[src/rtl/id_decode_stage_pkg.sv]
// Shared decode constants: opcodes, funct3 codes, ALU/mem/dest/branch encodings.
// Latency: n/a (types and constants only).
// Backpressure: n/a. Branch codes are used only when ID_BRANCH_DECODE_EN is defined.
package id_decode_stage_pkg;

  localparam int INSTR_W_DEF    = 32;
  localparam int WORD_W_DEF     = 32;
  localparam int PC_W_DEF       = 32;
  localparam int ALU_OP_W_DEF   = 4;
  localparam int REG_ADDR_W_DEF = 5;

  localparam int ALU_SRC_A_W = 2;
  localparam int ALU_SRC_B_W = 2;
  localparam int MEM_OP_W    = 4;
  localparam int DEST_SRC_W  = 2;
  localparam int BR_OP_W     = 3;

  typedef enum logic [6:0] {
    OPC_LOAD   = 7'b0000011,
    OPC_OP_IMM = 7'b0010011,
    OPC_STORE  = 7'b0100011,
    OPC_OP     = 7'b0110011,
    OPC_BRANCH = 7'b1100011
  } opcode_e;

  localparam logic [2:0] FUNCT3_LB  = 3'b000;
  localparam logic [2:0] FUNCT3_LH  = 3'b001;
  localparam logic [2:0] FUNCT3_LW  = 3'b010;
  localparam logic [2:0] FUNCT3_LBU = 3'b100;
  localparam logic [2:0] FUNCT3_LHU = 3'b101;
  localparam logic [2:0] FUNCT3_SB  = 3'b000;
  localparam logic [2:0] FUNCT3_SH  = 3'b001;
  localparam logic [2:0] FUNCT3_SW  = 3'b010;
  localparam logic [2:0] FUNCT3_BEQ  = 3'b000;
  localparam logic [2:0] FUNCT3_BNE  = 3'b001;
  localparam logic [2:0] FUNCT3_BLT  = 3'b100;
  localparam logic [2:0] FUNCT3_BGE  = 3'b101;
  localparam logic [2:0] FUNCT3_BLTU = 3'b110;
  localparam logic [2:0] FUNCT3_BGEU = 3'b111;

  // ALU_ADD is zero so that the reset value of the op register is ADD.
  typedef enum logic [ALU_OP_W_DEF-1:0] {
    ALU_ADD  = 4'd0,
    ALU_SUB  = 4'd1,
    ALU_SLL  = 4'd2,
    ALU_SLT  = 4'd3,
    ALU_SLTU = 4'd4,
    ALU_XOR  = 4'd5,
    ALU_SRL  = 4'd6,
    ALU_SRA  = 4'd7,
    ALU_OR   = 4'd8,
    ALU_AND  = 4'd9
  } alu_op_e;

  typedef enum logic [ALU_SRC_A_W-1:0] {
    ALU_A_ZERO = 2'd0,
    ALU_A_XPR  = 2'd1,
    ALU_A_PC   = 2'd2
  } alu_src_a_e;

  typedef enum logic [ALU_SRC_B_W-1:0] {
    ALU_B_ZERO = 2'd0,
    ALU_B_XPR  = 2'd1,
    ALU_B_IMM  = 2'd2
  } alu_src_b_e;

  typedef enum logic [MEM_OP_W-1:0] {
    MEM_OP_NOP       = 4'd0,
    MEM_OP_RD_BYTE   = 4'd1,
    MEM_OP_RD_HALF   = 4'd2,
    MEM_OP_RD_WORD   = 4'd3,
    MEM_OP_RD_BYTE_U = 4'd4,
    MEM_OP_RD_HALF_U = 4'd5,
    MEM_OP_WR_BYTE   = 4'd6,
    MEM_OP_WR_HALF   = 4'd7,
    MEM_OP_WR_WORD   = 4'd8
  } mem_op_e;

  typedef enum logic [DEST_SRC_W-1:0] {
    DEST_SRC_NONE = 2'd0,
    DEST_SRC_ALU  = 2'd1,
    DEST_SRC_MEM  = 2'd2
  } dest_src_e;

  typedef enum logic [BR_OP_W-1:0] {
    BR_OP_NONE = 3'd0,
    BR_OP_BEQ  = 3'd1,
    BR_OP_BNE  = 3'd2,
    BR_OP_BLT  = 3'd3,
    BR_OP_BGE  = 3'd4,
    BR_OP_BLTU = 3'd5,
    BR_OP_BGEU = 3'd6
  } br_op_e;

endpackage

[src/rtl/id_decode_stage_if.sv]
// Fetch-side and execute-side handshake bundle of the decode stage.
// Latency: n/a (wiring only).
// Backpressure: valid/ready both sides; out_br_op exists only with ID_BRANCH_DECODE_EN.
interface id_decode_stage_if
  import id_decode_stage_pkg::*;
#(
  parameter int INSTR_W    = INSTR_W_DEF,
  parameter int WORD_W     = WORD_W_DEF,
  parameter int PC_W       = PC_W_DEF,
  parameter int ALU_OP_W   = ALU_OP_W_DEF,
  parameter int REG_ADDR_W = REG_ADDR_W_DEF
);
  logic                   in_valid;
  logic                   in_ready;
  logic [INSTR_W-1:0]     in_instr;
  logic [PC_W-1:0]        in_pc;
  logic                   out_valid;
  logic                   out_ready;
  logic [PC_W-1:0]        out_pc;
  logic [ALU_OP_W-1:0]    out_alu_op;
  logic [WORD_W-1:0]      out_imm;
  logic [ALU_SRC_A_W-1:0] out_alu_a_src;
  logic [ALU_SRC_B_W-1:0] out_alu_b_src;
  logic [MEM_OP_W-1:0]    out_mem_op;
  logic [DEST_SRC_W-1:0]  out_dest_src;
  logic [REG_ADDR_W-1:0]  out_rs1;
  logic [REG_ADDR_W-1:0]  out_rs2;
  logic [REG_ADDR_W-1:0]  out_rd;
  logic                   out_illegal;
`ifdef ID_BRANCH_DECODE_EN
  logic [BR_OP_W-1:0]     out_br_op;
`endif

  // Environment side: fetch drives instructions, execute drives out_ready.
  modport master (
    output in_valid, in_instr, in_pc, out_ready,
    input  in_ready, out_valid, out_pc, out_alu_op, out_imm, out_alu_a_src,
           out_alu_b_src, out_mem_op, out_dest_src, out_rs1, out_rs2, out_rd,
`ifdef ID_BRANCH_DECODE_EN
    input  out_br_op,
`endif
    input  out_illegal
  );

  // Decode stage side.
  modport slave (
    input  in_valid, in_instr, in_pc, out_ready,
    output in_ready, out_valid, out_pc, out_alu_op, out_imm, out_alu_a_src,
           out_alu_b_src, out_mem_op, out_dest_src, out_rs1, out_rs2, out_rd,
`ifdef ID_BRANCH_DECODE_EN
    output out_br_op,
`endif
    output out_illegal
  );
endinterface

[src/rtl/id_decode_stage_comb.sv]
// Pure combinational RV32I decode of one instruction into the EX control bundle.
// Latency: 0 cycles (no state).
// Backpressure: none; ID_BRANCH_DECODE_EN adds BRANCH decoding and br_op.
module id_decode_comb
  import id_decode_stage_pkg::*;
#(
  parameter int INSTR_W    = INSTR_W_DEF,
  parameter int WORD_W     = WORD_W_DEF,
  parameter int ALU_OP_W   = ALU_OP_W_DEF,
  parameter int REG_ADDR_W = REG_ADDR_W_DEF
) (
  input  logic [INSTR_W-1:0]     instr,
  output logic [ALU_OP_W-1:0]    alu_op,
  output logic [WORD_W-1:0]      imm,
  output logic [ALU_SRC_A_W-1:0] alu_a_src,
  output logic [ALU_SRC_B_W-1:0] alu_b_src,
  output logic [MEM_OP_W-1:0]    mem_op,
  output logic [DEST_SRC_W-1:0]  dest_src,
  output logic [REG_ADDR_W-1:0]  rs1,
  output logic [REG_ADDR_W-1:0]  rs2,
  output logic [REG_ADDR_W-1:0]  rd,
`ifdef ID_BRANCH_DECODE_EN
  output logic [BR_OP_W-1:0]     br_op,
`endif
  output logic                   illegal
);
  opcode_e            opcode;
  logic [2:0]         funct3;
  logic [6:0]         funct7;
  logic signed [11:0] imm_i12;
  logic signed [11:0] imm_s12;
  logic [WORD_W-1:0]  imm_i;
  logic [WORD_W-1:0]  imm_s;

  assign opcode  = opcode_e'(instr[6:0]);
  assign funct3  = instr[14:12];
  assign funct7  = instr[31:25];
  assign imm_i12 = instr[31:20];
  assign imm_s12 = {instr[31:25], instr[11:7]};
  assign imm_i   = WORD_W'(imm_i12);
  assign imm_s   = WORD_W'(imm_s12);
  assign rs1     = instr[19:15];
  assign rs2     = instr[24:20];

`ifdef ID_BRANCH_DECODE_EN
  logic signed [12:0] imm_b13;
  logic [WORD_W-1:0]  imm_b;
  assign imm_b13 = {instr[31], instr[7], instr[30:25], instr[11:8], 1'b0};
  assign imm_b   = WORD_W'(imm_b13);
`endif

  // Opcode/funct decode; an illegal result forces every control field to its inert value.
  always_comb begin
    alu_op    = ALU_ADD;
    imm       = '0;
    alu_a_src = ALU_A_ZERO;
    alu_b_src = ALU_B_ZERO;
    mem_op    = MEM_OP_NOP;
    dest_src  = DEST_SRC_NONE;
    rd        = instr[11:7];
    illegal   = 1'b0;
`ifdef ID_BRANCH_DECODE_EN
    br_op     = BR_OP_NONE;
`endif
    case (opcode)
      OPC_OP: begin
        alu_a_src = ALU_A_XPR;
        alu_b_src = ALU_B_XPR;
        dest_src  = DEST_SRC_ALU;
        case ({funct7, funct3})
          10'b0000000_000: alu_op = ALU_ADD;
          10'b0000000_001: alu_op = ALU_SLL;
          10'b0000000_010: alu_op = ALU_SLT;
          10'b0000000_011: alu_op = ALU_SLTU;
          10'b0000000_100: alu_op = ALU_XOR;
          10'b0000000_101: alu_op = ALU_SRL;
          10'b0000000_110: alu_op = ALU_OR;
          10'b0000000_111: alu_op = ALU_AND;
          10'b0100000_000: alu_op = ALU_SUB;
          10'b0100000_101: alu_op = ALU_SRA;
          default:         illegal = 1'b1;
        endcase
      end
      OPC_OP_IMM: begin
        imm       = imm_i;
        alu_a_src = ALU_A_XPR;
        alu_b_src = ALU_B_IMM;
        dest_src  = DEST_SRC_ALU;
        case (funct3)
          3'b000: alu_op = ALU_ADD;
          3'b010: alu_op = ALU_SLT;
          3'b011: alu_op = ALU_SLTU;
          3'b100: alu_op = ALU_XOR;
          3'b110: alu_op = ALU_OR;
          3'b111: alu_op = ALU_AND;
          3'b001: begin
            if (funct7 == 7'b0000000) alu_op = ALU_SLL;
            else                      illegal = 1'b1;
          end
          default: begin
            // funct3 101: bit 30 picks arithmetic shift, the rest of funct7 must be zero.
            if (funct7 == 7'b0000000)      alu_op = ALU_SRL;
            else if (funct7 == 7'b0100000) alu_op = ALU_SRA;
            else                           illegal = 1'b1;
          end
        endcase
      end
      OPC_LOAD: begin
        imm       = imm_i;
        alu_a_src = ALU_A_XPR;
        alu_b_src = ALU_B_IMM;
        dest_src  = DEST_SRC_MEM;
        case (funct3)
          FUNCT3_LB:  mem_op = MEM_OP_RD_BYTE;
          FUNCT3_LH:  mem_op = MEM_OP_RD_HALF;
          FUNCT3_LW:  mem_op = MEM_OP_RD_WORD;
          FUNCT3_LBU: mem_op = MEM_OP_RD_BYTE_U;
          FUNCT3_LHU: mem_op = MEM_OP_RD_HALF_U;
          default:    illegal = 1'b1;
        endcase
      end
      OPC_STORE: begin
        imm       = imm_s;
        alu_a_src = ALU_A_XPR;
        alu_b_src = ALU_B_IMM;
        rd        = '0;
        case (funct3)
          FUNCT3_SB: mem_op = MEM_OP_WR_BYTE;
          FUNCT3_SH: mem_op = MEM_OP_WR_HALF;
          FUNCT3_SW: mem_op = MEM_OP_WR_WORD;
          default:   illegal = 1'b1;
        endcase
      end
`ifdef ID_BRANCH_DECODE_EN
      OPC_BRANCH: begin
        imm       = imm_b;
        alu_op    = ALU_SUB;
        alu_a_src = ALU_A_XPR;
        alu_b_src = ALU_B_XPR;
        rd        = '0;
        case (funct3)
          FUNCT3_BEQ:  br_op = BR_OP_BEQ;
          FUNCT3_BNE:  br_op = BR_OP_BNE;
          FUNCT3_BLT:  br_op = BR_OP_BLT;
          FUNCT3_BGE:  br_op = BR_OP_BGE;
          FUNCT3_BLTU: br_op = BR_OP_BLTU;
          FUNCT3_BGEU: br_op = BR_OP_BGEU;
          default:     illegal = 1'b1;
        endcase
      end
`endif
      default: illegal = 1'b1;
    endcase

    if (illegal) begin
      alu_op    = ALU_ADD;
      imm       = '0;
      alu_a_src = ALU_A_ZERO;
      alu_b_src = ALU_B_ZERO;
      mem_op    = MEM_OP_NOP;
      dest_src  = DEST_SRC_NONE;
      rd        = '0;
`ifdef ID_BRANCH_DECODE_EN
      br_op     = BR_OP_NONE;
`endif
    end
  end
endmodule

[src/rtl/id_decode_stage.sv]
// Registered IF->EX decode stage with main + one-entry skid register; optional ID_BRANCH_DECODE_EN.
// Latency: 1 cycle from accept to out_valid; 1 instr/cycle sustained.
// Backpressure: in_ready = !skid_valid (register-driven); flush empties both entries next cycle.
module id_decode_stage
  import id_decode_stage_pkg::*;
#(
  parameter int INSTR_W    = INSTR_W_DEF,
  parameter int WORD_W     = WORD_W_DEF,
  parameter int PC_W       = PC_W_DEF,
  parameter int ALU_OP_W   = ALU_OP_W_DEF,
  parameter int REG_ADDR_W = REG_ADDR_W_DEF
) (
  input logic              clk,
  input logic              rst_n,
  input logic              flush,
  id_decode_stage_if.slave bus
);
  typedef struct packed {
    logic [PC_W-1:0]        pc;
    logic [ALU_OP_W-1:0]    alu_op;
    logic [WORD_W-1:0]      imm;
    logic [ALU_SRC_A_W-1:0] alu_a_src;
    logic [ALU_SRC_B_W-1:0] alu_b_src;
    logic [MEM_OP_W-1:0]    mem_op;
    logic [DEST_SRC_W-1:0]  dest_src;
    logic [REG_ADDR_W-1:0]  rs1;
    logic [REG_ADDR_W-1:0]  rs2;
    logic [REG_ADDR_W-1:0]  rd;
`ifdef ID_BRANCH_DECODE_EN
    logic [BR_OP_W-1:0]     br_op;
`endif
    logic                   illegal;
  } bundle_t;

  bundle_t dec;
  bundle_t main_q;
  bundle_t skid_q;
  logic    main_valid;
  logic    skid_valid;
  logic    accept;
  logic    fire;

  assign dec.pc = bus.in_pc;

  id_decode_comb #(
    .INSTR_W    (INSTR_W),
    .WORD_W     (WORD_W),
    .ALU_OP_W   (ALU_OP_W),
    .REG_ADDR_W (REG_ADDR_W)
  ) u_decode (
    .instr     (bus.in_instr),
    .alu_op    (dec.alu_op),
    .imm       (dec.imm),
    .alu_a_src (dec.alu_a_src),
    .alu_b_src (dec.alu_b_src),
    .mem_op    (dec.mem_op),
    .dest_src  (dec.dest_src),
    .rs1       (dec.rs1),
    .rs2       (dec.rs2),
    .rd        (dec.rd),
`ifdef ID_BRANCH_DECODE_EN
    .br_op     (dec.br_op),
`endif
    .illegal   (dec.illegal)
  );

  assign accept = bus.in_valid & bus.in_ready;
  assign fire   = main_valid & bus.out_ready;

  // Main/skid occupancy and payload; flush clears both valids and drops any same-cycle accept.
  always_ff @(posedge clk or negedge rst_n) begin
    if (!rst_n) begin
      main_valid <= 1'b0;
      skid_valid <= 1'b0;
      main_q     <= '0;
      skid_q     <= '0;
    end else if (flush) begin
      main_valid <= 1'b0;
      skid_valid <= 1'b0;
    end else if (fire || !main_valid) begin
      if (skid_valid) begin
        main_q     <= skid_q;
        main_valid <= 1'b1;
        skid_valid <= accept;
        if (accept) skid_q <= dec;
      end else begin
        main_valid <= accept;
        if (accept) main_q <= dec;
      end
    end else if (accept) begin
      // Main is stalled: park the new bundle so in_ready can drop without losing it.
      skid_q     <= dec;
      skid_valid <= 1'b1;
    end
  end

  assign bus.in_ready      = ~skid_valid;
  assign bus.out_valid     = main_valid;
  assign bus.out_pc        = main_q.pc;
  assign bus.out_alu_op    = main_q.alu_op;
  assign bus.out_imm       = main_q.imm;
  assign bus.out_alu_a_src = main_q.alu_a_src;
  assign bus.out_alu_b_src = main_q.alu_b_src;
  assign bus.out_mem_op    = main_q.mem_op;
  assign bus.out_dest_src  = main_q.dest_src;
  assign bus.out_rs1       = main_q.rs1;
  assign bus.out_rs2       = main_q.rs2;
  assign bus.out_rd        = main_q.rd;
  assign bus.out_illegal   = main_q.illegal;
`ifdef ID_BRANCH_DECODE_EN
  assign bus.out_br_op     = main_q.br_op;
`endif
endmodule

[src/flat_wrapper.sv]
// flat-port wrapper written by rule: the top's interface ports become plain ports
module id_decode_stage_flat import id_decode_stage_pkg::*;
#(
  parameter int INSTR_W    = INSTR_W_DEF,
  parameter int WORD_W     = WORD_W_DEF,
  parameter int PC_W       = PC_W_DEF,
  parameter int ALU_OP_W   = ALU_OP_W_DEF,
  parameter int REG_ADDR_W = REG_ADDR_W_DEF
)
  (clk, rst_n, flush, bus_in_valid, bus_in_instr, bus_in_pc, bus_out_ready, bus_in_ready, bus_out_valid, bus_out_pc, bus_out_alu_op, bus_out_imm, bus_out_alu_a_src, bus_out_alu_b_src, bus_out_mem_op, bus_out_dest_src, bus_out_rs1, bus_out_rs2, bus_out_rd, bus_out_illegal);
  id_decode_stage_if #(.INSTR_W(INSTR_W), .WORD_W(WORD_W), .PC_W(PC_W), .ALU_OP_W(ALU_OP_W), .REG_ADDR_W(REG_ADDR_W)) bus_i ();
  input logic clk;
  input logic rst_n;
  input logic flush;
  input wire logic [$bits(bus_i.in_valid)-1:0] bus_in_valid;
  input wire logic [$bits(bus_i.in_instr)-1:0] bus_in_instr;
  input wire logic [$bits(bus_i.in_pc)-1:0] bus_in_pc;
  input wire logic [$bits(bus_i.out_ready)-1:0] bus_out_ready;
  output wire logic [$bits(bus_i.in_ready)-1:0] bus_in_ready;
  output wire logic [$bits(bus_i.out_valid)-1:0] bus_out_valid;
  output wire logic [$bits(bus_i.out_pc)-1:0] bus_out_pc;
  output wire logic [$bits(bus_i.out_alu_op)-1:0] bus_out_alu_op;
  output wire logic [$bits(bus_i.out_imm)-1:0] bus_out_imm;
  output wire logic [$bits(bus_i.out_alu_a_src)-1:0] bus_out_alu_a_src;
  output wire logic [$bits(bus_i.out_alu_b_src)-1:0] bus_out_alu_b_src;
  output wire logic [$bits(bus_i.out_mem_op)-1:0] bus_out_mem_op;
  output wire logic [$bits(bus_i.out_dest_src)-1:0] bus_out_dest_src;
  output wire logic [$bits(bus_i.out_rs1)-1:0] bus_out_rs1;
  output wire logic [$bits(bus_i.out_rs2)-1:0] bus_out_rs2;
  output wire logic [$bits(bus_i.out_rd)-1:0] bus_out_rd;
  output wire logic [$bits(bus_i.out_illegal)-1:0] bus_out_illegal;
  assign bus_i.in_valid = bus_in_valid;
  assign bus_i.in_instr = bus_in_instr;
  assign bus_i.in_pc = bus_in_pc;
  assign bus_i.out_ready = bus_out_ready;
  assign bus_in_ready = bus_i.in_ready;
  assign bus_out_valid = bus_i.out_valid;
  assign bus_out_pc = bus_i.out_pc;
  assign bus_out_alu_op = bus_i.out_alu_op;
  assign bus_out_imm = bus_i.out_imm;
  assign bus_out_alu_a_src = bus_i.out_alu_a_src;
  assign bus_out_alu_b_src = bus_i.out_alu_b_src;
  assign bus_out_mem_op = bus_i.out_mem_op;
  assign bus_out_dest_src = bus_i.out_dest_src;
  assign bus_out_rs1 = bus_i.out_rs1;
  assign bus_out_rs2 = bus_i.out_rs2;
  assign bus_out_rd = bus_i.out_rd;
  assign bus_out_illegal = bus_i.out_illegal;
  id_decode_stage #(.INSTR_W(INSTR_W), .WORD_W(WORD_W), .PC_W(PC_W), .ALU_OP_W(ALU_OP_W), .REG_ADDR_W(REG_ADDR_W)) u_core (.clk(clk), .rst_n(rst_n), .flush(flush), .bus(bus_i));
endmodule
[config.mk]
export PLATFORM = asap7
export DESIGN_NAME = id_decode_stage_flat
export DESIGN_NICKNAME = d
export VERILOG_FILES = /design/src/rtl/id_decode_stage_pkg.sv /design/src/rtl/id_decode_stage_if.sv /design/src/rtl/id_decode_stage_comb.sv /design/src/rtl/id_decode_stage.sv /design/src/flat_wrapper.sv
export SDC_FILE = /design/constraint.sdc
export NUM_CORES = 1
export LEC_CHECK = 0
export BUFFER_PORTS_ARGS = -buffer_cell BUFx3_ASAP7_75t_R
export CORE_MARGIN = 0.5
export CORE_UTILIZATION = 38
export CORNER = WC
export CTS_CLUSTER_SIZE = 25
export DETAILED_ROUTE_END_ITERATION = 16
export PLACE_DENSITY_LB_ADDON = 0.3
export SYNTH_ARGS = -nofsm -noshare
export SYNTH_HDL_FRONTEND = slang
export SYNTH_SLANG_ARGS = --single-unit
[constraint.sdc]
# times in ps, capacitances in fF
create_clock -name clk -period 580 [get_ports clk]
set_input_delay 58 -clock clk [delete_from_list [all_inputs] [get_ports clk]]
set_output_delay 58 -clock clk [all_outputs]
set_load 1 [all_outputs]
==> results.md, run 1 <==
- Run status: finished, final reports clean
- GR Layer Usage M4: 2.71%
- Root Driver: BUFx4
- Yosys cell types: 31
- Post-synthesis sequential area ratio: 50.5%
- Setup_tns: 0 ps
- Later-pin clock latency in the skew report: 126 ps
- Pleak: 1520 nW
- Xor/xnor share of the synthesized area: 0.433%
- Congestion Overflow GR: 0
- Unrepaired setup endpoints after global routing: no
- CP Capture Type: output pin
- Int Pwr: 0.428 mW
- Largest family of logic cells by synthesized area: compound AO/OA/AOI/OAI gates
- Cell Area, Synth: 111 sq um
- Period utilization: 92.5%
- FF+latch count, synth: 148
- Area fraction in compound gates after synthesis: 23.7%
- Initial Utilization: 38.4%
- Placed cell count: 1,149
- Post-synthesis adder-cell area fraction: 0%
- Num CTS Buffers: 17
- Crit path DAT: 479 ps
- Slew @ Worst Pin: 267 ps
- Psw: 0.188 mW
- Gr usage total: 9.09%
- Cts hold-fix bufs: 120
- Area Overhead vs Synth: 30.5%
- Die height: 18.1 microns
- Drt first pass iters: 4
- Site row count: 63
- N_diodes: 0
- Initial DRC count: 198
- Slew Viols, Final: 0
- Post-synthesis simple-gate area fraction: 15.5%
- Relative slew margins: 16.5%
- Reg2reg end: u_core.bus.out_pc[10]
- GR Layer Usage M2: 21.6%
- Mapped Cells: 779
- DRC: 0
- Power share of the clock group: 35.3%
- Via/cell ratio: 6.47
- Final Hold Slack: 8.19 ps
- CTS H-Tree Depth: 4
- Total power: 0.618 mW
- Fill count: 1,476
- DIE AREA: 328 sq um
- Post-CTS setup buffers: 0
- Total power per unit cell area: 4260 nW/um^2
- Setup Viol. Count Final: 0
- Post-DP HPWL: 1.55 mm
- Largest net degree at the start of global routing: 84
- Crit path max fanout: 83
- Reg power frac: 42.2%
- Vias in the first global route: 7,795
- First-pass GRT wire length: 3.82 mm
- Max Fclk: 1860 MHz
- Max-Cap Viols: 0
- Fin crit period: 537 ps
- Port Buffers: 163
- Vias: 8,429
- GR peak layer: M2
- CTS tree: done
- Worst R2R Start: u_core.bus.out_valid
- Flop2flop setup slack: 99 ps
- Fin util: 50.1%
- Non-Filler Instances: 1,302
- Critical Path Start Type: flip-flop
- Core area: 289 sq um
- CTS clock-pin slew for the worst setup and hold paths: 25 ps
- Net Sw Frac: 30.5%
- RePlAce Congestion: 0.538
- Clock sinks: 148
- Max VDD drop: 0.00168 V
- Maximum root-to-sink buffer count: 2
- Final ANT Viol Nets: 0
- WP data required: 522 ps
- Die width: 18.1 microns
- Layout Nets: 1,232
- Wire per inst: 1.82 microns
- Clk_skew: 7.76 ps
- Hold Crit Class: input pin to flip-flop
- Crit path to: bus_in_ready
- Share of layout cells above drive strength 1: 36.0%
- Crit path kind: flip-flop to output pin
- M3 global-route usage: 18.0%
- Logic pwr share: 22.5%
- Post-Syn Area per Cell: 0.143 sq um
- Ports: 165
- Worst r2r path cells: 5
- Final WL: 2.37 mm
- Syn. warnings: 1
- Final Hold Viols: 0
- Crit path launch: u_core.skid_valid
[final cells by class]
type	count	area, sq um	share of cell area, %
clock buffers	20	3.85	2.66
flip-flops and latches	148	56.1	38.7
inverters	108	4.74	3.27
well taps	126	3.67	2.53
multi-input cells	440	44.0	30.4
clock inverters	12	1.18	0.815
tie cells	149	6.52	4.50
repair buffers	299	24.8	17.1
[metal layers]
layer / routed length, microns / up-vias
M1: - / 3189
M3: 1170 / 501
M4: 207 / 122
M2: 918 / 4617
M7: 0 / -
M6: 0 / 0
M5: 73 / 0
[sequential cells by signal (all words and copies together) (netlist names)]
name,count
u_core.bus.out_mem_op,4
u_core.bus.out_alu_op,4
u_core.bus.out_dest_src,2
u_core.bus.out_valid,1
u_core.skid_valid,1
u_core.bus.out_rs2,5
u_core.bus.out_pc,32
u_core.bus.out_imm,12
u_core.bus.out_alu_b_src,2
u_core.bus.out_rs1,5
u_core.bus.out_alu_a_src,1
u_core.bus.out_rd,5
u_core.bus.out_illegal,1
u_core.skid_q,73
[how the worst min path moves through the flow]
stage	start	endpoint	slack (ps)	cells past startpoint
after floorplan	rst_n	u_core.bus.out_alu_a_src[0]	30	0
after global placement	u_core.skid_q[19]	u_core.skid_q[19]	81	1
after detailed placement	u_core.skid_q[61]	u_core.skid_q[61]	81	1
after CTS	bus_in_instr[30]	u_core.skid_q[36]	3	3
after global routing	bus_in_instr[9]	u_core.skid_q[3]	0.4	4
final	bus_in_instr[8]	u_core.skid_q[2]	8	4
[power by group through the flow]
stage	logic [mW]	clock network (mW)	registers (mW)
CTS	0.139	0.221	0.261
floorplan	0.0844	0	0.262
finish	0.139	0.218	0.261
global route	0.147	0.229	0.263
global placement	0.127	0	0.264
detailed placement	0.128	0	0.265
[cells by family after synthesis]
logic type	Yosys count
buffers and inverters	189
AO/OA/AOI/OAI	244
other	2
AND/OR/NAND/NOR	193
XOR/XNOR	3
flip-flops	148
[Yosys cell counts]
cell type / n / area (sq um)
AND2x2: 9 / 0.787
AND3x1: 14 / 1.22
AND4x1: 10 / 1.02
AND4x2: 2 / 0.233
AO21x1: 82 / 7.17
AO21x2: 7 / 0.714
AO22x1: 12 / 1.57
AO22x2: 1 / 0.146
AOI211x1: 1 / 0.175
AOI21x1: 47 / 5.48
AOI22x1: 4 / 0.583
BUFx2: 75 / 5.47
BUFx3: 4 / 0.350
BUFx6f: 2 / 0.292
DFFASRHQNx1: 148 / 56.1
INVx1: 107 / 4.68
INVx2: 1 / 0.0583
NAND2x1: 58 / 5.07
NOR2x1: 53 / 4.64
OA211x2: 55 / 6.42
OA21x2: 10 / 1.02
OAI21x1: 21 / 2.45
OAI22x1: 4 / 0.583
OR2x2: 4 / 0.350
OR3x1: 35 / 3.06
OR4x1: 5 / 0.510
OR5x1: 3 / 0.350
TIEHIx1: 1 / 0.0437
TIELOx1: 1 / 0.0437
XNOR2x2: 1 / 0.160
XOR2x2: 2 / 0.321
[metrics by stage]
| stage | instance area, sq um | setup WS, ps |
|---|---|---|
| final | 145 | 43.2 |
| after global placement | 131 | 87.0 |
| after floorplan | 118 | 126 |
| after CTS | 145 | 37.7 |
| after detailed placement | 131 | 80.2 |
| after global routing | 145 | 20.6 |
[layout by cell type (no fill, tap or decap), drive strengths merged, types with 12 or more instances in the layout]
cell type / instances
AO21: 89
INV: 120
TIEHI: 148
OA211: 55
OR3: 35
AND4: 12
NOR2: 53
AO22: 13
BUF: 319
AOI21: 47
OAI21: 21
AND3: 14
NAND2: 58
DFFASRHQN: 148
[critical path, cell delays in order (launching register included)]
cell	delay, ps
DFFASRHQNx1	90
BUFx5	76
BUFx6f	88
BUFx3	62
No activity file was read; power rests on OpenSTA's default activity.
==> run 2, diff against run 1 <==
--- a/config.mk
+++ b/config.mk
@@ -5,6 +5,7 @@
 export SDC_FILE = /design/constraint.sdc
 export NUM_CORES = 1
 export LEC_CHECK = 0
+export ABC_AREA = 1
 export BUFFER_PORTS_ARGS = -buffer_cell BUFx3_ASAP7_75t_R
 export CORE_MARGIN = 0.5
 export CORE_UTILIZATION = 38
@@ -14,4 +15,6 @@
 export PLACE_DENSITY_LB_ADDON = 0.3
 export SYNTH_ARGS = -nofsm -noshare
 export SYNTH_HDL_FRONTEND = slang
+export SYNTH_HIERARCHICAL = 1
+export SYNTH_MINIMUM_KEEP_SIZE = 0
 export SYNTH_SLANG_ARGS = --single-unit
==> run 2 against run 1 <==
Net effect: die area is 63% higher; register-to-register slack better by 8 ps; count of clock-buffer cells in the layout is 3 lower; routed wire length is 65% higher.
==> results.md, run 2 <==
- Die width: 23.1 microns (+28%)
- Final WL: 3.90 mm (+65%)
- Reg2reg end: u_core/skid_q[67]
- Mapped Cells: 1,326 (+70%)
- Final ANT Viol Nets: 0 (unchanged)
- Psw: 0.270 mW (+43%)
- Largest register FFs: 94 (+29%)
- Fin crit period: 480 ps (-56.9 ps)
- Area Overhead vs Synth: 19.1%
- Syn. warnings: 34 (+33)
- Max VDD drop: 0.00259 V (+54%)
- Post-route cell area: 221 sq um (+52%)
- Core area: 482 sq um (+67%)
- Most common cell after layout, fill and taps aside: OAI21x1
- Most common cell in the synthesized netlist: OAI21x1
- Hold Crit Class: input pin to asynchronous set/reset pin
- FF+latch count, synth: 190 (+28%)
- Setup Viol. Count Final: 0 (unchanged)
- Initial DRC count: 209 (+5.6%)
- Worst R2R Start: u_core/skid_valid
- Net Sw Frac: 35.7% (+5.3 points)
- Bufs and invs on worst path: 2 (-1)
- Port Buffers: 164 (+0.61%)
- Area fraction in compound gates after synthesis: 24.6% (+0.95 points)
- CTS H-Tree Depth: 4 (unchanged)
- Post-synthesis adder-cell area fraction: 0% (unchanged)
- Logic pwr share: 24.3% (+1.8 points)
- Wire per inst: 2.09 microns (+15%)
- Max Fclk: 2080 MHz (+12%)
- CP cell instances: BUFx6f -> BUFx3
- Crit path max fanout: 85 (+2.4%)
- Area after DPL: 206 sq um (+57%)
- Run status: finished, final reports clean
- Worst r2r path cells: 5 (unchanged)
- Gr usage total: 9.21% (+0.11 points)
- Crit path kind: flip-flop to output pin
- Reg power frac: 34.3% (-7.9 points)
- Largest net degree at the start of global routing: 86 (+2.4%)
- Later-pin clock latency in the skew report: 119 ps (-6 ps)
- Period utilization: 82.7% (-9.8 points)
- Ports: 165 (unchanged)
- Synth top area cells: DFFASRHQNx1 (39%), OAI21x1 (18%), NAND2x1 (10%)
- Final Hold Viols: 0 (unchanged)
- Xor/xnor share of the synthesized area: 0% (-0.43 points)
- Layout Nets: 1,763 (+43%)
- First-pass GRT wire length: 6.17 mm (+61%)
- Congestion Overflow GR: 0 (unchanged)
- DIE AREA: 533 sq um (+63%)
- Slew Viols, Final: 0 (unchanged)
- Initial Utilization: 38.5% (+0.10 points)
- Top_reg_cell synth: DFFASRHQNx1
- RePlAce Congestion: 0.533 (-0.76%)
- Critical Path Start Type: flip-flop
- Max incr delay on CP: 127 ps (+37 ps)
- Max-Cap Viols: 0 (unchanged)
- Post-Syn Area per Cell: 0.140 sq um (-1.9%)
- Post-DP HPWL: 2.55 mm (+65%)
- Family with the most delay on the worst path: buffers and inverters
- Vias in the first global route: 11,900 (+52%)
- Die height: 23.1 microns (+28%)
- Root Driver: BUFx8
- WP data required: 522 ps (about the same)
- Unrepaired setup endpoints after global routing: no
- CP Capture Type: output pin
- Async SR Flop Fraction: 100% (unchanged)
- Yosys cell types: 32 (+3.2%)
- Share of layout cells above drive strength 1: 28.2% (-7.7 points)
- Slowest cell on crit path: DFFASRHQNx1
- Clock sinks: 190 (+28%)
- Clk_skew: 9.60 ps (+1.84 ps)
- Power share of the clock group: 41.4% (+6.1 points)
- Pleak: 2230 nW (+47%)
- Levels on crit path: 2 (-1)
- Crit path DAT: 422 ps (-57 ps)
- Site row count: 81 (+29%)
- Vias: 12,500 (+48%)
- Via/cell ratio: 6.67 (+3.0%)
- Register name with the most flops: u_core/skid_q
- CTS tree: done
- Setup_tns: 0 ps (unchanged)
- Maximum root-to-sink buffer count: 2 (unchanged)
- Drt first pass iters: 4 (unchanged)
- Relative slew margins: 10.9% (-5.6 points)
- Post-synthesis sequential area ratio: 38.8% (-12 points)
- DRC: 0 (unchanged)
- Most frequent cells in the layout: OAI21x1 (292), NAND2x1 (217), INVx1 (201)
- Total power per unit cell area: 3420 nW/um^2 (-20%)
- N_diodes: 0 (unchanged)
- CTS clock-pin slew for the worst setup and hold paths: 22 ps (-3 ps)
- Largest area contributor in the netlist: DFFASRHQNx1
- Post-synthesis simple-gate area fraction: 25.5% (+10 points)
- Largest family of logic cells by synthesized area: simple AND/OR/NAND/NOR gates
- Top cells by count, synth: OAI21x1 (292), NAND2x1 (217), INVx1 (202)
- Num CTS Buffers: 17 (unchanged)
- Cell Area, Synth: 185 sq um (+67%)
- Int Pwr: 0.483 mW (+13%)
- Post-synth top area share: 38.8% (-12 points)
- Slew @ Worst Pin: 285 ps (+18.0 ps)
- Flop2flop setup slack: 107 ps (+8 ps)
## run 2: changes by cell type after synthesis, moves of 77 or more
cell,previous run,this run
NAND2x1,58,217
NAND3x1,0,97
AO21x1,82,5
OA21x2,10,97
OAI21x1,21,292
INVx1,107,202
## run 2: kinds of logic after synthesis
family          after synthesis
compound gates              404
simple gates                389
buf+inv                     341
flops                       190
other cells                   2
## run 2: cell type report
class,instances,area [sq um]
Tie cell,191,8.35
Clock inverter,15,2.81
Fill cell,2388,261
Sequential cell,190,72.0
Inverter,211,9.48
Tap cell,162,4.72
Timing Repair Buffer,290,25.2
Clock buffer,17,5.31
Multi-Input combinational cell,793,93.1
## run 2: metal layers
layer	global-route usage [%]	up-vias	routed length [microns]
M7	0	-	0
M6	0	0	0
M5	2.13	0	92
M4	2.89	124	262
M3	19.1	528	2010
M2	21.0	7098	1540
M1	-	4712	-
## run 2: what timing repair did
action                     CTS  global route
setup endpoints to repair    0             0
hold buffers                89             0
setup buffers                0             0
hold endpoints to repair   158             0
## run 2: power groups by stage
stage	clock [mW]	sequential, mW	combinational (mW)
after floorplan	0	0.262	0.130
after global placement	0	0.263	0.174
after detailed placement	0	0.264	0.176
after CTS	0.318	0.259	0.185
after global routing	0.329	0.261	0.194
final	0.313	0.259	0.183
## run 2: how the worst max path moves through the flow
stage,start,slack (ps),endpoint
3_3_place_gp,bus_in_instr[4],50,u_core/bus.out_imm[23]
3_5_place_dp,bus_in_instr[4],42,u_core/bus.out_imm[27]
2_1_floorplan,bus_in_instr[13],72,u_core/bus.out_imm[31]
6_report,u_core/skid_valid,100,bus_in_ready
5_1_grt,u_core/skid_valid,73,bus_in_ready
4_1_cts,u_core/skid_valid,80,bus_in_ready
## run 2: worst min-delay path, delay by kind of cell
kind                   cells  cell delay (ps)
buffers and inverters      4              105
## run 2: through the flow
step | setup WS, ps | utilization [%] | instances | power [mW] | hold slack [ps]
final | 100 | 45.9 | 1869 | 0.755 | 11.3
after global routing | 73.0 | 45.9 | 1869 | 0.784 | 1.05
after CTS | 80.1 | 45.9 | 1869 | 0.762 | 6.16
after detailed placement | 41.6 | 42.8 | 1748 | 0.440 | 89.8
after global placement | 49.9 | 42.8 | 1748 | 0.438 | 91.2
after floorplan | 71.9 | - | 1515 | 0.391 | 29.8
==> run 3, diff against run 2 <==
==> constraint.sdc (replaced) <==
# times in ps, capacitances in fF
create_clock -name clk -period 420 [get_ports clk]
set_input_delay 42 -clock clk [delete_from_list [all_inputs] [get_ports clk]]
set_output_delay 42 -clock clk [all_outputs]
set_load 1 [all_outputs]
==> run 3 against run 2 <==
Net effect: non-clock buffer count grew 94; flip-flop and latch count unchanged; largest cell class unchanged; sequential share of layout area down 1.2 points; combinational power rose by 45%; first-iteration DRC count grew 11%; worst setup slack got worse by 88 ps; routed wire length rose by 2.2%.
==> results.md, run 3 (synthesized netlist as in run 2, its figures left out) <==
- RePlAce Congestion: 0.530 (-0.69%)
- Die height: 23.1 microns (unchanged)
- Fin util: 47.7% (+1.8 points)
- Logic pwr share: 25.0% (+0.7 points)
- Post-DP HPWL: 2.81 mm (+9.9%)
- Int Pwr: 0.694 mW (+44%)
- Crit path kind: flip-flop to output pin
- Critical Path Start Type: flip-flop
- Psw: 0.366 mW (+36%)
- Post-route cell area: 230 sq um (+3.9%)
- Most used cell, CP: BUFx6f
- Final Hold Viols: 0 (unchanged)
- Setup Viol. Count Final: 0 (unchanged)
- CTS clock-pin slew for the worst setup and hold paths: 22 ps (about the same)
- Setup_tns: 0 ps (unchanged)
- Vias in the first global route: 12,300 (+3.7%)
- Slew @ Worst Pin: 270 ps (-15.2 ps)
- Drt first pass iters: 4 (unchanged)
- CTS H-Tree Depth: 4 (unchanged)
- Max VDD drop: 0.00333 V (+28%)
- Slew Viols, Final: 0 (unchanged)
- Wire per inst: 2.03 microns (-2.7%)
- DP Worst Slack: -47.1 ps (-88.8 ps)
- CTS tree: done
- Gr usage total: 9.44% (+0.24 points)
- Num CTS Buffers: 17 (unchanged)
- DRC: 0 (unchanged)
- Site row count: 81 (unchanged)
- Fin crit period: 408 ps
- Crit path DAT: 366 ps (-56 ps)
- Final WL: 3.99 mm (+2.2%)
- Placed cell count: 1,828 (+4.6%)
- Die width: 23.1 microns (unchanged)
- Final Hold Slack: 3.45 ps (-7.80 ps)
- Clock sinks: 190 (unchanged)
- Final worst-path setup slack: 12.0 ps (-88.1 ps)
- Core area: 482 sq um (unchanged)
- Maximum root-to-sink buffer count: 2 (unchanged)
- Pleak: 2440 nW (+9.8%)
- WP data required: 378 ps (-144 ps)
- CP Capture Type: output pin
- Family with the most delay on the worst path: buffers and inverters
- Most frequent cells in the layout: OAI21x1 (292), NAND2x1 (217), INVx1 (201)
- Max-Cap Viols: 0 (unchanged)
- Total power per unit cell area: 4630 nW/um^2 (+35%)
- Hold Crit Class: input pin to flip-flop
- Register name with the most flops: u_core/skid_q
- Slowest cell on crit path: DFFASRHQNx1
- Port Buffers: 164 (unchanged)
- Power share of the clock group: 41.4% (about the same)
- Initial DRC count: 233 (+11%)
- Max incr delay on CP: 100 ps (-27 ps)
- Share of layout cells above drive strength 1: 32.0% (+3.8 points)
- Reg power frac: 33.7% (-0.6 points)
- Period utilization: 97.2%
- DIE AREA: 533 sq um (unchanged)
- Area after DPL: 214 sq um (+3.7%)
- N_diodes: 0 (unchanged)
- Run status: finished, final reports clean
- Unrepaired setup endpoints after global routing: yes
- Fill count: 2,442 (+2.3%)
- Vias: 12,800 (+3.0%)
- CP cell instances: BUFx6f -> BUFx12f -> BUFx6f
- Bufs and invs on worst path: 3 (+1)
- Largest register FFs: 94 (unchanged)
- Congestion Overflow GR: 0 (unchanged)
- Max Fclk: 2450 MHz
- Ports: 165 (unchanged)
- Area Overhead vs Synth: 23.8%
- Final ANT Viol Nets: 0 (unchanged)
- Relative slew margins: 15.6% (+4.7 points)
- Later-pin clock latency in the skew report: 121 ps (+2 ps)
- Clk_skew: 10.1 ps (+0.470 ps)
- Root Driver: BUFx8
- Total power: 1.06 mW (+41%)
- Initial Utilization: 38.5% (unchanged)
- First-pass GRT wire length: 6.38 mm (+3.5%)
- Most common cell after layout, fill and taps aside: OAI21x1
- Net Sw Frac: 34.4% (-1.3 points)
- Layout Nets: 1,857 (+5.3%)
- Non-Filler Instances: 1,963 (+5.0%)
- Largest net degree at the start of global routing: 89 (+3.5%)
- Via/cell ratio: 6.54 (-2.0%)
- Crit path max fanout: 47 (-45%)
==> run 3: cell count changes in the layout (fill, tap and decap cells not counted), sizes merged <==
cell     delta
CKINVDC     -3
BUF        +97
==> run 3: final timing paths <==
kind	start	endpoint	slack [ps]	depth (start not counted)
min in group asynchronous	rst_n	u_core/bus.out_dest_src[0]	12	4
max in group asynchronous	rst_n	u_core/bus.out_pc[19]	318	4
max reg2reg	u_core/skid_valid	u_core/bus.out_pc[30]	16	5
max	u_core/skid_valid	bus_in_ready	12	3
min	bus_in_instr[10]	u_core/skid_q[29]	3	5
min reg2reg	u_core/bus.out_imm[19]	u_core/bus.out_imm[19]	94	3
==> run 3: metal layers <==
layer / routed length [microns] / GRT usage, %
M6: 0 / 0
M4: 298 / 3.10
M7: 0 / 0
M2: 1570 / 21.6
M3: 2030 / 19.3
M5: 94 / 2.18
==> run 3: layout make-up <==
type / instances / area, sq um / area share [%]
timing repair buffer: 384 / 34.2 / 14.9
tie: 191 / 8.35 / 3.64
multi-input combinational: 793 / 93.2 / 40.6
inverter: 211 / 9.49 / 4.13
clock buffer: 20 / 5.89 / 2.56
sequential: 190 / 72.0 / 31.4
clock inverter: 12 / 1.84 / 0.800
tap: 162 / 4.72 / 2.06
==> run 3: timing repair <==
action                                  CTS  global route
hold buffers                             96             2
endpoints found under the hold margin   147             2
endpoints found under the setup margin    1            24
setup buffers                             1             4
==> run 3: worst register-to-register path, stage by stage, from the launching register on <==
cell and delay (ps):
DFFASRHQNx1 93, BUFx2 47, BUFx6f 83, NAND2x1 88, OA21x2 38, OAI21x1 21
==> run 3: power by group through the flow <==
stage	logic (mW)	registers [mW]	clock network [mW]
finish	0.265	0.358	0.440
floorplan	0.179	0.361	0
CTS	0.267	0.358	0.445
global route	0.281	0.360	0.460
global placement	0.251	0.363	0
detailed placement	0.253	0.364	0
